### config.mk
export PLATFORM = asap7
export DESIGN_NAME = resp_bus_arbiter
export DESIGN_NICKNAME = d
export VERILOG_FILES = /design/src/rtl/cache_types.sv /design/src/rtl/rr_pick.sv /design/src/rtl/resp_bus_arbiter.sv
export SDC_FILE = /design/constraint.sdc
export NUM_CORES = 1
export LEC_CHECK = 0
export BUFFER_PORTS_ARGS = -buffer_cell BUFx2_ASAP7_75t_R
export CAP_MARGIN = 30
export CORE_MARGIN = 0.5
export CORE_UTILIZATION = 45
export CORNER = WC
export DETAILED_ROUTE_END_ITERATION = 10
export PLACE_DENSITY = 0.81
export SYNTH_ARGS = -nofsm -noshare
export SYNTH_HDL_FRONTEND = slang
export SYNTH_SLANG_ARGS = --single-unit
### constraint.sdc
# times in ps, capacitances in fF
create_clock -name clk -period 710 [get_ports clk]
set_input_delay 106.5 -clock clk [delete_from_list [all_inputs] [get_ports clk]]
set_output_delay 106.5 -clock clk [all_outputs]
set_load 1 [all_outputs]
### src/rtl/cache_types.sv
// Shared coherence types: response-bus message format and the response-bus arbiter state encoding.
package cache_types;

  typedef enum logic [1:0] {
    RA_IDLE,
    RA_BCAST,
    RA_HOLD
  } resp_arb_state_t;

  typedef struct packed {
    logic        valid;
    logic [3:0]  msg_type;
    logic [3:0]  source;
    logic [3:0]  destination;
    logic [31:0] addr;
    logic [31:0] data;
  } resp_msg_t;

endpackage

### src/rtl/rr_pick.sv
// Combinational round-robin priority encoder: lowest requester at or after ptr_i, wrapping modulo N.
module rr_pick #(
  parameter  int N  = 4,
  localparam int IW = $clog2(N)
) (
  input  logic [N-1:0]  req_i,
  input  logic [IW-1:0] ptr_i,
  output logic          found_o,
  output logic [IW-1:0] idx_o
);

  logic [2*N-1:0] wide;
  logic [N-1:0]   rot;
  logic [IW:0]    sum;

  // rot[i] is the request of agent (ptr_i + i) mod N.
  assign wide = {req_i, req_i} >> ptr_i;
  assign rot  = wide[N-1:0];

  always_comb begin
    found_o = 1'b0;
    idx_o   = '0;
    sum     = '0;
    for (int i = N - 1; i >= 0; i--) begin
      if (rot[i]) begin
        sum = {1'b0, ptr_i} + (IW+1)'(i);
        if (sum >= (IW+1)'(N)) begin
          sum = sum - (IW+1)'(N);
        end
        found_o = 1'b1;
        idx_o   = sum[IW-1:0];
      end
    end
  end

endmodule

### src/rtl/resp_bus_arbiter.sv
// Coherence response-bus arbiter: round-robin grant, one-cycle broadcast, optional owner hold with timeout.
module resp_bus_arbiter
  import cache_types::*;
#(
  parameter  int NUM_REQ  = 4,
  parameter  int MAX_HOLD = 64,
  localparam int CNT_W    = $clog2(MAX_HOLD + 1),
  localparam int IW       = $clog2(NUM_REQ)
) (
  input  logic                          clk,
  input  logic                          rst,
  input  logic [NUM_REQ-1:0]            req,
  input  resp_msg_t [NUM_REQ-1:0]       tx,
  input  logic [NUM_REQ-1:0]            busy,
  output logic [NUM_REQ-1:0]            gnt,
  output resp_msg_t                     resp_bus_msg,
  output logic [IW-1:0]                 owner,
  output logic                          hold_timeout,
  output resp_arb_state_t               state_dbg
);

  // Handshake: an agent holds req[k] high until it sees gnt[k]; gnt is a one-cycle pulse
  // coincident with resp_bus_msg.valid. busy is only looked at for the current owner.

  resp_arb_state_t  state_q, state_d;
  resp_msg_t        msg_q, msg_d;
  logic [IW-1:0]    owner_q, owner_d;
  logic [IW-1:0]    rr_ptr_q, rr_ptr_d;
  logic [CNT_W-1:0] hold_cnt_q, hold_cnt_d;

  logic [NUM_REQ-1:0] owner_oh;
  logic [NUM_REQ-1:0] pick_req;
  logic               pick_found;
  logic [IW-1:0]      pick_idx;
  logic [IW-1:0]      nxt_ptr;

  assign owner_oh = {{(NUM_REQ-1){1'b0}}, 1'b1} << owner_q;
  // The owner's req is still high while its grant is on the bus, so exclude it from re-arbitration.
  assign pick_req = (state_q == RA_BCAST) ? (req & ~owner_oh) : req;
  assign nxt_ptr  = (pick_idx == IW'(NUM_REQ - 1)) ? '0 : pick_idx + IW'(1);

  rr_pick #(.N(NUM_REQ)) u_rr_pick (
    .req_i   (pick_req),
    .ptr_i   (rr_ptr_q),
    .found_o (pick_found),
    .idx_o   (pick_idx)
  );

  always_comb begin
    state_d            = state_q;
    msg_d              = msg_q;
    owner_d            = owner_q;
    rr_ptr_d           = rr_ptr_q;
    hold_cnt_d         = hold_cnt_q;
    gnt                = '0;
    resp_bus_msg       = msg_q;
    resp_bus_msg.valid = 1'b0;
    hold_timeout       = 1'b0;
    unique case (state_q)
      RA_IDLE: begin
        if (pick_found) begin
          msg_d    = tx[pick_idx];
          owner_d  = pick_idx;
          rr_ptr_d = nxt_ptr;
          state_d  = RA_BCAST;
        end
      end
      RA_BCAST: begin
        gnt                = owner_oh;
        resp_bus_msg.valid = 1'b1;
        if (busy[owner_q]) begin
          hold_cnt_d = '0;
          state_d    = RA_HOLD;
        end else if (pick_found) begin
          msg_d    = tx[pick_idx];
          owner_d  = pick_idx;
          rr_ptr_d = nxt_ptr;
          state_d  = RA_BCAST;
        end else begin
          state_d = RA_IDLE;
        end
      end
      RA_HOLD: begin
        if (!busy[owner_q]) begin
          state_d = RA_IDLE;
        end else if (hold_cnt_q == CNT_W'(MAX_HOLD - 1)) begin
          hold_timeout = 1'b1;
          state_d      = RA_IDLE;
        end else begin
          hold_cnt_d = hold_cnt_q + CNT_W'(1);
        end
      end
      default: state_d = RA_IDLE;
    endcase
  end

  always_ff @(posedge clk) begin
    if (rst) begin
      state_q    <= RA_IDLE;
      msg_q      <= '0;
      owner_q    <= '0;
      rr_ptr_q   <= '0;
      hold_cnt_q <= '0;
    end else begin
      state_q    <= state_d;
      msg_q      <= msg_d;
      owner_q    <= owner_d;
      rr_ptr_q   <= rr_ptr_d;
      hold_cnt_q <= hold_cnt_d;
    end
  end

  assign owner     = owner_q;
  assign state_dbg = state_q;

endmodule

### asap7_excerpts/config.mk
# From asap7/config.mk (excerpt)
# The design's config.mk overrides what is set with ?=.
export DONT_USE_CELLS          = *x1p*_ASAP7* *xp*_ASAP7*
export DONT_USE_CELLS          += SDF* ICG*
export MIN_ROUTING_LAYER       ?= M2
export MIN_CLK_ROUTING_LAYER   ?= M4
export MAX_ROUTING_LAYER       ?= M7
### asap7_excerpts/tech.lef
# From asap7/lef/asap7_tech_1x_201209.lef (excerpt)
LAYER M2
  TYPE ROUTING ;
  DIRECTION HORIZONTAL ;
  WIDTH 0.018 ;
  PITCH 0.045 0.036 ;
END M2
LAYER M3
  TYPE ROUTING ;
  DIRECTION VERTICAL ;
  PITCH 0.036 ;
  WIDTH 0.018 ;
END M3
LAYER M4
  TYPE ROUTING ;
  DIRECTION HORIZONTAL ;
  PITCH 0.048 ;
  WIDTH 0.024 ;
END M4
LAYER M5
  TYPE ROUTING ;
  DIRECTION VERTICAL ;
  PITCH 0.048 ;
  WIDTH 0.024 ;
END M5
LAYER M6
  TYPE ROUTING ;
  DIRECTION HORIZONTAL ;
  PITCH 0.064 ;
  WIDTH 0.032 ;
END M6
LAYER M7
  TYPE ROUTING ;
  DIRECTION VERTICAL ;
  PITCH 0.064 ;
  WIDTH 0.032 ;
  TYPE ROUTING ;
  DIRECTION VERTICAL ;
END M7
# From asap7/lef/asap7sc7p5t_28_R_1x_220121a.lef (excerpt)
SITE asap7sc7p5t
  CLASS CORE ;
  SIZE 0.054 BY 0.270 ;
END asap7sc7p5t
### asap7_excerpts/setRC.tcl
# From asap7/setRC.tcl (excerpt)
# Resistance in kohm and capacitance in fF, per um of wire. Final timing uses extracted values instead.
set_layer_rc -layer M2 -resistance 4.62311E-02 -capacitance 1.84542E-01
set_layer_rc -layer M3 -resistance 3.63251E-02 -capacitance 1.53955E-01
set_layer_rc -layer M4 -resistance 2.03083E-02 -capacitance 1.89434E-01
set_layer_rc -layer M5 -resistance 1.93005E-02 -capacitance 1.71593E-01
set_layer_rc -layer M6 -resistance 1.18619E-02 -capacitance 1.76146E-01
set_layer_rc -layer M7 -resistance 1.25311E-02 -capacitance 1.47030E-01
set_wire_rc -signal -resistance 3.23151E-02 -capacitance 1.73323E-01
set_wire_rc -clock -resistance 5.13971E-02 -capacitance 1.44549E-01
### asap7_excerpts/cells.lib
/* Excerpt of the cell library that the flow read, with its values unchanged. Cells: for some kinds
   of gate, the type with the most instances after synthesis of the first run. It also covers part
   of the worst setup path after synthesis of the first run. Delay tables are given for some arcs of
   that path. Further tables are examples, with their first few index points only. All files have
   the units and conditions of the first. Everything else is left out. */
/* asap7/lib/NLDM/asap7sc7p5t_AO_RVT_SS_nldm_211120.lib.gz */
library (asap7sc7p5t_AO_RVT_SS_nldm_211120) {
  delay_model : table_lookup;
  capacitive_load_unit (1,ff);
  leakage_power_unit : "1pW";
  time_unit : "1ps";
  voltage_unit : "1V";
  nom_temperature : 100;
  nom_voltage : 0.63;
  operating_conditions (PVT_0P63V_100C) {
    process : 1;
    temperature : 100;
    voltage : 0.63;
  }
  cell (AOI21x1_ASAP7_75t_R) {
    area : 0.11664;
    leakage_power () {
      value : 1808.77;
    }
    pin (Y) {
      direction : output;
      function : "(!A1 * !B) + (!A2 * !B)";
      max_capacitance : 23.04;
    }
    pin (A1) {
      direction : input;
      capacitance : 1.02945;
    }
    pin (A2) {
      direction : input;
      capacitance : 0.885352;
    }
    pin (B) {
      direction : input;
      capacitance : 1.06635;
    }
  }
}
/* asap7/lib/NLDM/asap7sc7p5t_INVBUF_RVT_SS_nldm_220122.lib.gz */
library (asap7sc7p5t_INVBUF_RVT_SS_nldm_211120) {
  lu_table_template (delay_template_7x7_x1) {
    variable_1 : input_net_transition;
    variable_2 : total_output_net_capacitance;
  }
  cell (BUFx2_ASAP7_75t_R) {
    area : 0.0729;
    leakage_power () {
      value : 1885.9;
    }
    pin (Y) {
      direction : output;
      function : "A";
      max_capacitance : 92.16;
    }
    pin (A) {
      direction : input;
      capacitance : 0.5065;
    }
  }
  cell (BUFx6f_ASAP7_75t_R) {
    area : 0.1458;
    pin (Y) {
      direction : output;
      function : "A";
      max_capacitance : 184.32;
      timing () {
        related_pin : "A";
        timing_sense : positive_unate;
        timing_type : combinational;
        cell_rise (delay_template_7x7_x1) {
          index_1 ("5, 10, 20, 40, 80, 160, 320");
          index_2 ("2.88, 5.76, 11.52, 23.04, 46.08, 92.16, 184.32");
          values ( \
            "20.5335, 24.3213, 31.0418, 43.7513, 68.6791, 118.332, 217.476", \
            "22.4354, 26.2877, 32.9521, 45.683, 70.6435, 120.283, 219.439", \
            "26.0903, 29.8465, 36.5101, 49.2132, 74.2049, 123.891, 223.056", \
            "32.6793, 36.4116, 43.1712, 55.8653, 80.8319, 130.511, 229.672", \
            "41.9632, 45.89, 52.7456, 65.4894, 90.5078, 140.126, 239.295", \
            "55.0518, 59.2984, 66.3618, 79.146, 104.113, 153.693, 252.871", \
            "72.2747, 77.3622, 84.9622, 97.9026, 122.668, 172.183, 271.924" \
          );
        }
      }
    }
    pin (A) {
      direction : input;
      capacitance : 1.11924;
    }
  }
  cell (INVx1_ASAP7_75t_R) {
    area : 0.04374;
    leakage_power () {
      value : 707.158;
    }
    pin (Y) {
      direction : output;
      function : "!A";
      max_capacitance : 46.08;
    }
    pin (A) {
      direction : input;
      capacitance : 0.578766;
    }
  }
}
/* asap7/lib/NLDM/asap7sc7p5t_SEQ_RVT_SS_nldm_220123.lib */
library (asap7sc7p5t_SEQ_RVT_SS_nldm_220123) {
  lu_table_template (delay_template_7x7) {
    variable_1 : input_net_transition;
    variable_2 : total_output_net_capacitance;
  }
  power_lut_template (passive_power_template_7x1) {
    variable_1 : input_transition_time;
  }
  cell (DFFHQNx1_ASAP7_75t_R) {
    area : 0.2916;
    leakage_power () {
      value : 3148.24;
    }
    pin (QN) {
      direction : output;
      function : "IQN";
      max_capacitance : 46.08;
      timing () {
        related_pin : "CLK";
        timing_sense : non_unate;
        timing_type : rising_edge;
        cell_rise (delay_template_7x7) {
          index_1 ("5, 10, 20, 40, 80, 160, 320");
          index_2 ("0.72, 1.44, 2.88, 5.76, 11.52, 23.04, 46.08");
          values ( \
            "68.8935, 76.5347, 89.0468, 110.158, 148.157, 222.098, 369.315", \
            "70.7005, 78.3365, 90.8545, 111.962, 149.964, 223.905, 371.122", \
            "74.3807, 82.0118, 94.5251, 115.641, 153.635, 227.579, 374.803", \
            "81.1795, 88.81, 101.323, 122.435, 160.434, 234.392, 381.591", \
            "91.51, 99.1698, 111.686, 132.8, 170.79, 244.732, 391.961", \
            "106.218, 113.873, 126.389, 147.51, 185.513, 259.439, 406.666", \
            "126.752, 134.408, 146.944, 168.06, 206.058, 280.033, 427.459" \
          );
        }
      }
    }
    pin (CLK) {
      direction : input;
      capacitance : 0.446638;
      internal_power () {
        when : "(!D * !QN)";
        fall_power (passive_power_template_7x1) {
          index_1 ("5, 10");
          values ( \
            "0.451302, 0.449199" \
          );
        }
      }
    }
    pin (D) {
      direction : input;
      capacitance : 0.524726;
    }
    ff (IQN,IQNN) {
      clocked_on : "CLK";
      next_state : "!D";
    }
  }
}
/* asap7/lib/NLDM/asap7sc7p5t_SIMPLE_RVT_SS_nldm_211120.lib.gz */
library (asap7sc7p5t_SIMPLE_RVT_SS_nldm_211120) {
  lu_table_template (delay_template_7x7_x1) {
    variable_1 : input_net_transition;
    variable_2 : total_output_net_capacitance;
  }
  power_lut_template (power_template_7x7_x1) {
    variable_1 : input_transition_time;
    variable_2 : total_output_net_capacitance;
  }
  cell (AND2x2_ASAP7_75t_R) {
    area : 0.08748;
    leakage_power () {
      value : 2258.46;
    }
    pin (Y) {
      direction : output;
      function : "(A * B)";
      max_capacitance : 92.16;
      internal_power () {
        related_pin : "B";
        rise_power (power_template_7x7_x1) {
          index_1 ("5, 10");
          index_2 ("1.44, 2.88");
          values ( \
            "0.138848, 0.144898", \
            "0.13715, 0.142799" \
          );
        }
      }
    }
    pin (A) {
      direction : input;
      capacitance : 0.447496;
    }
    pin (B) {
      direction : input;
      capacitance : 0.490388;
    }
  }
  cell (OR4x1_ASAP7_75t_R) {
    area : 0.10206;
    pin (Y) {
      direction : output;
      function : "(A) + (B) + (C) + (D)";
      max_capacitance : 46.08;
      timing () {
        related_pin : "A";
        timing_sense : positive_unate;
        timing_type : combinational;
        cell_fall (delay_template_7x7_x1) {
          index_1 ("5, 10, 20, 40, 80, 160, 320");
          index_2 ("0.72, 1.44, 2.88, 5.76, 11.52, 23.04, 46.08");
          values ( \
            "50.1902, 56.5222, 66.5801, 83.3008, 112.865, 169.198, 280.721", \
            "50.6596, 56.9817, 67.0799, 83.7848, 113.391, 169.679, 281.2", \
            "52.3696, 58.6737, 68.78, 85.5284, 115.071, 171.416, 282.938", \
            "57.2389, 63.5329, 73.6193, 90.342, 119.919, 176.262, 287.793", \
            "67.2633, 73.7112, 83.9587, 100.724, 130.36, 186.675, 298.191", \
            "81.4114, 87.9599, 98.5347, 115.88, 146.335, 202.887, 314.39", \
            "102.339, 109.308, 120.295, 138.114, 168.306, 225.757, 337.953" \
          );
        }
      }
    }
    pin (A) {
      direction : input;
      capacitance : 0.553988;
    }
    pin (B) {
      direction : input;
      capacitance : 0.50988;
    }
    pin (C) {
      direction : input;
      capacitance : 0.505853;
    }
    pin (D) {
      direction : input;
      capacitance : 0.524946;
    }
  }
}
## The excerpt's cells in the synthesized netlist of the first run

Cells by type:

| cell type | number | total area (um^2) |
|---|---|---|
| AND2x2 | 196 | 17.146 |
| INVx1 | 91 | 3.980 |
| DFFHQNx1 | 89 | 25.952 |
| AOI21x1 | 88 | 10.264 |
| BUFx2 | 50 | 3.645 |
| BUFx6f | 4 | 0.583 |
| OR4x1 | 3 | 0.306 |
| types not in the excerpt (22) | 272 | 32.820 |
| total | 793 | 94.697 |

## Cell delays on the worst setup path before layout of the first run

OpenSTA, ideal clock, no wires.

- Kind: register to register
- Clock arrival at the launching flip-flop: 0.0 ps

Arc by arc:

| cell type | timing arc | edges | input transition (ps) | load capacitance (fF) | arc delay (ps) | output arrival (ps) |
|---|---|---|---|---|---|---|
| DFFHQNx1 | CLK->QN | rise->rise | 0.0 | 3.04 | 88.4 | 88.4 |
| INVx2 | A->Y | rise->fall | 61.0 | 6.01 | 38.4 | 126.8 |
| OR4x1 | A->Y | fall->fall | 42.4 | 3.04 | 75.2 | 202.0 |
| AO21x1 | A1->Y | fall->fall | 45.8 | 1.31 | 45.0 | 247.0 |
| AOI221x1 | B1->Y | fall->rise | 21.4 | 5.17 | 65.9 | 312.9 |
| BUFx6f | A->Y | rise->rise | 121.9 | 7.57 | 55.1 | 368.0 |
| XNOR2x2 | B->Y | rise->fall | 27.7 | 0.48 | 54.3 | 422.3 |
| OA211x2 | A2->Y | fall->fall | 14.2 | 0.51 | 47.1 | 469.4 |
| BUFx2 | A->Y | fall->fall | 19.8 | 0.52 | 29.9 | 499.3 |

- Arrival time: 499.3 ps
- Data required time: 701.5 ps
- Setup slack: 202.2 ps

==> results.toml, run 1 <==
[outcome]
outcome = "finished clean"

[run]
drv_cap = 0

[drt]
ant_nets = 0
via_per_inst = 6.81
drt_iter0_drc = 201
wl_m3_um = 1070
drc = 0
wl_m2_um = 835
wl_m4_um = 496
drt_first_pass_iters = 4
routed_wl_um = 2540
num_vias = 8619
routedWlPerCell_um = 2.00

[worst_setup_path]
critPathSlowestCell = "DFFHQNx1"
cp_max_fo = 10
start_kind = "register"
r2r_start = "owner[1]$_SDFFE_PP0P_"
critPathKind = "reg2out"
r2r_setup_slack_ps = 97
max_stage_delay_ps = 143
critPathCaptureType = "primary output"
r2r_cells = 8
reg2reg_to = "resp_bus_msg[71]$_SDFFE_PP0P_"
required_ps = 604
cp.arrival_ps = 516
path_cells = "NAND2x1 -> OA211x2 -> OR3x1 -> INVx1 -> AND3x1 -> BUFx2"
crit_path_end = "hold_timeout"
crit_path_start = "owner[1]$_SDFFE_PP0P_"

[pwr]
peakVddDrop_mv = 2.72
leakagePower_nw = 1490
power_density_mw_per_mm2 = 6380
power_uw = 803

[logic_synthesis]
yosysTopAreaCell = "DFFHQNx1"
syn_nets = 1111
yosysUniqueCellTypes = 29
synth_top_area_share_pct = 27.4
ys.flop_type = "DFFHQNx1"
ys_async_sr_fraction_pct = 0
synth_cells = 793
synthTopCellsByCount = "AND2x2, INVx1, DFFHQNx1"
ys_ff_latch = 89
ys.warnings.count = 1
yosysMostFrequentCell = "AND2x2"
netlist_top_cells_area = "DFFHQNx1, AND2x2, AOI21x1"
syn_area_sq_um = 94.7
yosysSeqAreaShare_pct = 27.4
avgSynthCellArea_sq_um = 0.119

[global_route]
grt_usage_pct = 12.7
grt_pass1_wl_um = 4030
grt_pass1_vias = 8387
grt_max_degree = 90
gr-total-overflow = 0

[floorplanning]
die_area_sq_um = 240
initial_core_util_pct = 45.9
die_h_um = 15.5
top_level_ports = 404
rows = 53
core-area_sq_um = 206
die_w_um = 15.5

[clock_tree]
cts_tree = "done"
clk_path_buf_depth = 2
insertion_delay_ps = 98
clk_pin_slew_worst_paths_ps = 47
hold_buffers = 0
clockRootBuffer = "BUFx4"
cts_resized = 0
htree_levels = 3
cts_sinks = 89
cts_setup_buffers = 0
cts_buffers = 9

[timing]
clock.fmax_ghz = 1.61
tns_ps = 0
drv_slew = 0
setup_viol = 0
fin_crit_sh_pct = 87.7
worst_pin_slew_ps = 263
rsz0062_at_grt = "false"
fin_crit_ps = 622
hold_viol = 0
timing.slew.headroom_pct = 17.7
clock_skew_ps = 7.85

[finish]
nets = 1472
diodes = 0
drive_gt1_share_pct = 59.0
area_growth_syn_to_layout_pct = 32.8
final_cell_area_sq_um = 126

[place]
placed_cell_area_sq_um = 123
place_congestion = 0.598
hpwl_um = 1970
portBuffers = 399

[hold_path]
min_path_type = "in2reg"
[power breakdown]
part           internal, mW  switching, mW
Combinational         0.233          0.246
Clock                0.0372         0.0455
Sequential            0.214         0.0260
Total                 0.484          0.317
[critical path: cells and delay by family (launching register included)]
family / cells / cell delay, ps
AO/OA/AOI/OAI: 1 / 64
buffers and inverters: 2 / 66
flip-flops: 1 / 143
AND/OR/NAND/NOR: 3 / 144
[per-stage QoR]
stage | instances | utilization (%) | setup slack, ps | hold WS, ps
floorplan | 793 | - | 202 | 82.5
global placement | 1249 | 59.8 | 112 | 84.6
detailed placement | 1249 | 59.8 | 111 | 85.9
CTS | 1265 | 61.0 | 84.3 | 37.6
global route | 1265 | 61.0 | 62.2 | 34.7
finish | 1265 | 61.0 | 87.7 | 41.6
[how the worst min path moves through the flow]
stage,start,end,slack (ps),depth (start not counted)
4_1_cts,tx[20],resp_bus_msg[20]$_SDFFE_PP0P_,38,3
5_1_grt,tx[21],resp_bus_msg[21]$_SDFFE_PP0P_,35,3
6_report,tx[8],resp_bus_msg[8]$_SDFFE_PP0P_,42,3
3_5_place_dp,hold_cnt_q[5]$_SDFFE_PP0P_,hold_cnt_q[5]$_SDFFE_PP0P_,86,1
3_3_place_gp,hold_cnt_q[5]$_SDFFE_PP0P_,hold_cnt_q[5]$_SDFFE_PP0P_,85,1
2_1_floorplan,hold_cnt_q[5]$_SDFFE_PP0P_,hold_cnt_q[5]$_SDFFE_PP0P_,82,1
[area by class of cell]
| cell class | instances | area (sq um) |
|---|---|---|
| repair buffers | 417 | 31.0 |
| well taps | 106 | 3.09 |
| flip-flops and latches | 89 | 26.0 |
| multi-input cells | 542 | 59.1 |
| inverters | 95 | 4.24 |
| clock buffers | 11 | 1.56 |
| fillers | 1109 | 80.6 |
| clock inverters | 5 | 0.904 |
[layout by cell type (no fill, tap or decap), types with 9 or more instances in the layout]
cell      netlist  routed
AOI221x1       44      44
AOI21x1        88      88
AND2x2        196     196
AO221x1        36      35
DFFHQNx1       89      89
BUFx4           0       9
OA21x2         36      36
AO21x1         85      85
BUFx3          10       9
BUFx2          50     401
NAND2x1        11      11
INVx1          91      91
[per-layer routing]
layer,share of wire (%),up-vias,track usage [%]
M1,-,3444,-
M6,0,0,0
M5,5.3,0,4.18
M7,0,-,0
M2,33,4267,27.7
M3,42,729,22.9
M4,20,179,8.08
[kinds of logic after synthesis]
logic type      after synthesis  synth area share [%]
flops                        89                  27.4
xor+xnor                      1                 0.169
simple gates                234                  21.7
buf+inv                     162                  10.2
compound gates              307                  40.5
[registers in the layout (all words and copies together), names as in the netlist]
| name | count |
|---|---|
| state_dbg | 2 |
| owner | 2 |
| rr_ptr_q | 2 |
| resp_bus_msg | 76 |
| hold_cnt_q | 7 |
Power figures use the tool's default switching activity.
==> inputs of run 2 (changes only) <==
CORE_ASPECT_RATIO = 1.25   (was unset)
==> results.toml, run 2 (synthesis gave the netlist of run 1 again) <==
[drt]
num_vias = 8559
routedWlPerCell_um = 1.90
drt_first_pass_iters = 4
drc = 0
via_per_inst = 6.71
ant_nets = 0
routed_wl_um = 2420
drt_iter0_drc = 206

[clock_tree]
clk_pin_slew_worst_paths_ps = 46
cts_tree = "done"
cts_sinks = 89
cts_buffers = 9
htree_levels = 3
hold_buffers = 0
insertion_delay_ps = 97
clk_path_buf_depth = 2
cts_resized = 0
cts_setup_buffers = 0
clockRootBuffer = "BUFx4"

[timing]
worst_pin_slew_ps = 224
clock.fmax_ghz = 1.61
drv_slew = 0
fin_crit_ps = 620
tns_ps = 0
fin_crit_sh_pct = 87.4
hold_viol = 0
setup_viol = 0
rsz0062_at_grt = "false"
clock_skew_ps = 6.53
timing.slew.headroom_pct = 30.1

[global_route]
grt_max_degree = 82
grt_usage_pct = 12.2
grt_pass1_wl_um = 3860
gr-total-overflow = 0
grt_pass1_vias = 8530

[floorplanning]
die_area_sq_um = 241
rows = 59
die_w_um = 14.0
die_h_um = 17.2
top_level_ports = 404
core-area_sq_um = 206
initial_core_util_pct = 46.1

[finish]
final_util_pct = 61.1
multiInputGateArea_sq_um = 59.1
drive_gt1_share_pct = 59.0
n_fill_cell = 1104
diodes = 0
seq_area_sq_um = 26.0
final_cell_mix = "BUFx2, AND2x2, INVx1, DFFHQNx1, AOI21x1"
nets = 1471
largest_reg_flops = 76
final_common_cell = "BUFx2"
area_growth_syn_to_layout_pct = 32.7

[pwr]
p_switching_uw = 315
p_int_uw = 484
peakVddDrop_mv = 2.16
pwr-share-seq_pct = 30.0
leakagePower_nw = 1480
p_clk_share_pct = 10.3
switching_share_pct = 39.4
power_density_mw_per_mm2 = 6370
combPwrFrac_pct = 59.7

[worst_setup_path]
cp_max_fo = 10
critPathCaptureType = "primary output"
start_kind = "register"
r2r_start = "owner[1]$_SDFFE_PP0P_"
required_ps = 604
cp.arrival_ps = 514
critPathKind = "reg2out"
crit_path_start = "owner[1]$_SDFFE_PP0P_"

[place]
portBuffers = 399
place_congestion = 0.575
hpwl_um = 1910

[hold_path]
min_from = "tx[22]"
min_path_type = "in2reg"

[outcome]
outcome = "finished clean"

[run]
drv_cap = 0
## run 2: cell count changes in the layout (fill, tap and decap cells not counted), sizes merged
cell and delta:
BUF -1, CKINVDC -2, INV +2
## run 2: area by class of cell
type	count	area share, %
Clock inverter	5	0.418
Clock buffer	11	1.24
Tap cell	118	2.74
Multi-Input combinational cell	542	47.0
Sequential cell	89	20.7
Timing Repair Buffer	416	24.6
Inverter	95	3.38
## run 2: path summary, 6_finish.rpt
check,endpoint,slack [ps],cells past startpoint
worst max-delay path,hold_timeout,90,6
worst min-delay path,resp_bus_msg[22]$_SDFFE_PP0P_,42,3
worst max register to register,resp_bus_msg[62]$_SDFFE_PP0P_,100,8
worst min register to register,hold_cnt_q[5]$_SDFFE_PP0P_,86,1
## run 2: through the flow
step | hold slack (ps) | instances | total power, mW | setup WS, ps | area (sq um)
finish | 41.9 | 1276 | 0.800 | 89.5 | 126
global route | 35.2 | 1276 | 0.834 | 65.9 | 126
CTS | 38.6 | 1276 | 0.804 | 86.2 | 126
detailed placement | 85.3 | 1260 | 0.725 | 115 | 124
global placement | 85.3 | 1260 | 0.721 | 115 | 124
floorplan | 82.5 | 793 | 0.617 | 202 | 94.7
## run 2: critical path, stage by stage, from the launching register on
cell      delay [ps]
DFFHQNx1         144
NAND2x1           25
OA211x2           65
OR3x1             71
INVx1             34
AND3x1            45
BUFx2             31
## run 2: power by group through the flow
| stage | logic [mW] | registers [mW] | clock network [mW] |
|---|---|---|---|
| detailed placement | 0.478 | 0.247 | 0 |
| global placement | 0.475 | 0.246 | 0 |
| global route | 0.504 | 0.243 | 0.0866 |
| finish | 0.477 | 0.240 | 0.0823 |
| CTS | 0.480 | 0.241 | 0.0837 |
| floorplan | 0.377 | 0.241 | 0 |
## run 2: routing by layer
metal,routed length (um),up-vias,GRT usage (%)
M1,-,3442,-
M2,777,4287,24.9
M3,1120,652,24.2
M4,388,178,6.41
M5,134,0,4.44
M6,0,0,0
M7,0,-,0
==> inputs of run 3 (changes only) <==
CORE_ASPECT_RATIO = 1.2   (was 1.25)
==> results.toml, run 3 (synthesis gave the netlist of run 1 again) <==
[outcome]
outcome = "finished clean"

[drt]
drt_iter0_drc = 245
drt_first_pass_iters = 4
wl_m2_um = 789
via_per_inst = 6.74
drc = 0
ant_nets = 0
routedWlPerCell_um = 1.97
wl_m3_um = 1130
wl_m4_um = 443
num_vias = 8561
routed_wl_um = 2500

[floorplanning]
die_h_um = 16.9
top_level_ports = 404
rows = 58
die_area_sq_um = 241
core-area_sq_um = 206
die_w_um = 14.2
initial_core_util_pct = 45.9

[global_route]
use_m3_pct = 24.6
grt_usage_pct = 12.5
grt_max_degree = 84
grtUsagem2_pct = 25.0
gr-total-overflow = 0
grt_pass1_wl_um = 3870
grt_pass1_vias = 8366
grt-busiest-layer = "M2"
m4_usage_pct = 7.77

[finish]
drive_gt1_share_pct = 58.9
nets = 1468
largest_reg_flops = 76
diodes = 0
area_growth_syn_to_layout_pct = 32.6
final_cell_mix = "BUFx2, AND2x2, INVx1, DFFHQNx1, AOI21x1"
final_common_cell = "BUFx2"

[worst_setup_path]
cp_max_fo = 10
start_kind = "register"
cp.arrival_ps = 520
max_stage_delay_ps = 144
path_cells = "NAND2x1 -> OA211x2 -> OR3x1 -> INVx1 -> AND3x1 -> BUFx2"
critPathCaptureType = "primary output"
crit_path_start = "owner[1]$_SDFFE_PP0P_"
r2r_start = "owner[1]$_SDFFE_PP0P_"
critPathSlowestCell = "DFFHQNx1"
required_ps = 604
critPathKind = "reg2out"

[clock_tree]
cts_resized = 0
clk_pin_slew_worst_paths_ps = 46
cts_sinks = 89
hold_buffers = 0
clockRootBuffer = "BUFx4"
insertion_delay_ps = 96
cts_buffers = 9
htree_levels = 3
clk_path_buf_depth = 2
cts_tree = "done"
cts_setup_buffers = 0

[run]
drv_cap = 0

[timing]
worst_pin_slew_ps = 250
hold_viol = 0
clock.fmax_ghz = 1.60
fin_crit_sh_pct = 88.2
fin_crit_ps = 626
timing.slew.headroom_pct = 21.8
tns_ps = 0
clock_skew_ps = 7.55
rsz0062_at_grt = "false"
drv_slew = 0
setup_viol = 0

[pwr]
power_density_mw_per_mm2 = 6410
power_uw = 804
leakagePower_nw = 1490
peakVddDrop_mv = 2.96

[place]
portBuffers = 399
place_congestion = 0.589
hpwl_um = 1950

[hold_path]
min_path_type = "in2reg"
min_from = "tx[55]"
==> run 3: power breakdown <==
group          internal [mW]  switching, mW
registers              0.214         0.0260
logic                  0.229          0.245
clock network         0.0460         0.0429
total                  0.489          0.314
==> run 3: worst max-delay path, delay by kind of cell, from the launching register on <==
kind,cells,cell delay [ps]
AO/OA/AOI/OAI,1,65
buffers and inverters,2,68
flip-flops,1,144
AND/OR/NAND/NOR,3,145
==> run 3: final cells by class <==
class                   instances  area, sq um
clock inverters                 3        0.292
fillers                      1102         80.8
multi-input cells             542         59.1
clock buffers                  13         2.03
inverters                      95         4.24
well taps                     116         3.38
repair buffers                413         30.6
flip-flops and latches         89         26.0
==> run 3: final timing paths <==
check	to	slack (ps)	cells past startpoint
setup / recovery	hold_timeout	84	6
hold / removal	resp_bus_msg[55]$_SDFFE_PP0P_	41	3
setup reg to reg	resp_bus_msg[66]$_SDFFE_PP0P_	110	7
hold reg to reg	hold_cnt_q[5]$_SDFFE_PP0P_	87	1
==> run 3: metrics by stage <==
| step | hold slack (ps) | std cells | utilization, % | worst slack (ps) | cell area, sq um |
|---|---|---|---|---|---|
| after floorplan | 82.5 | 793 | - | 202 | 94.7 |
| after global placement | 84.7 | 1255 | 59.7 | 131 | 123 |
| after detailed placement | 87.7 | 1255 | 59.7 | 129 | 123 |
| after CTS | 39.5 | 1271 | 60.9 | 86.6 | 126 |
| after global routing | 37.4 | 1271 | 60.9 | 64.8 | 126 |
| final | 41.3 | 1271 | 60.9 | 83.6 | 126 |
==> run 3: per-layer routing <==
layer | part of all wire [%] | vias up
M7 | 0 | -
M6 | 0 | 0
M5 | 5.3 | 0
M4 | 18 | 170
M3 | 45 | 670
M2 | 32 | 4285
M1 | - | 3436
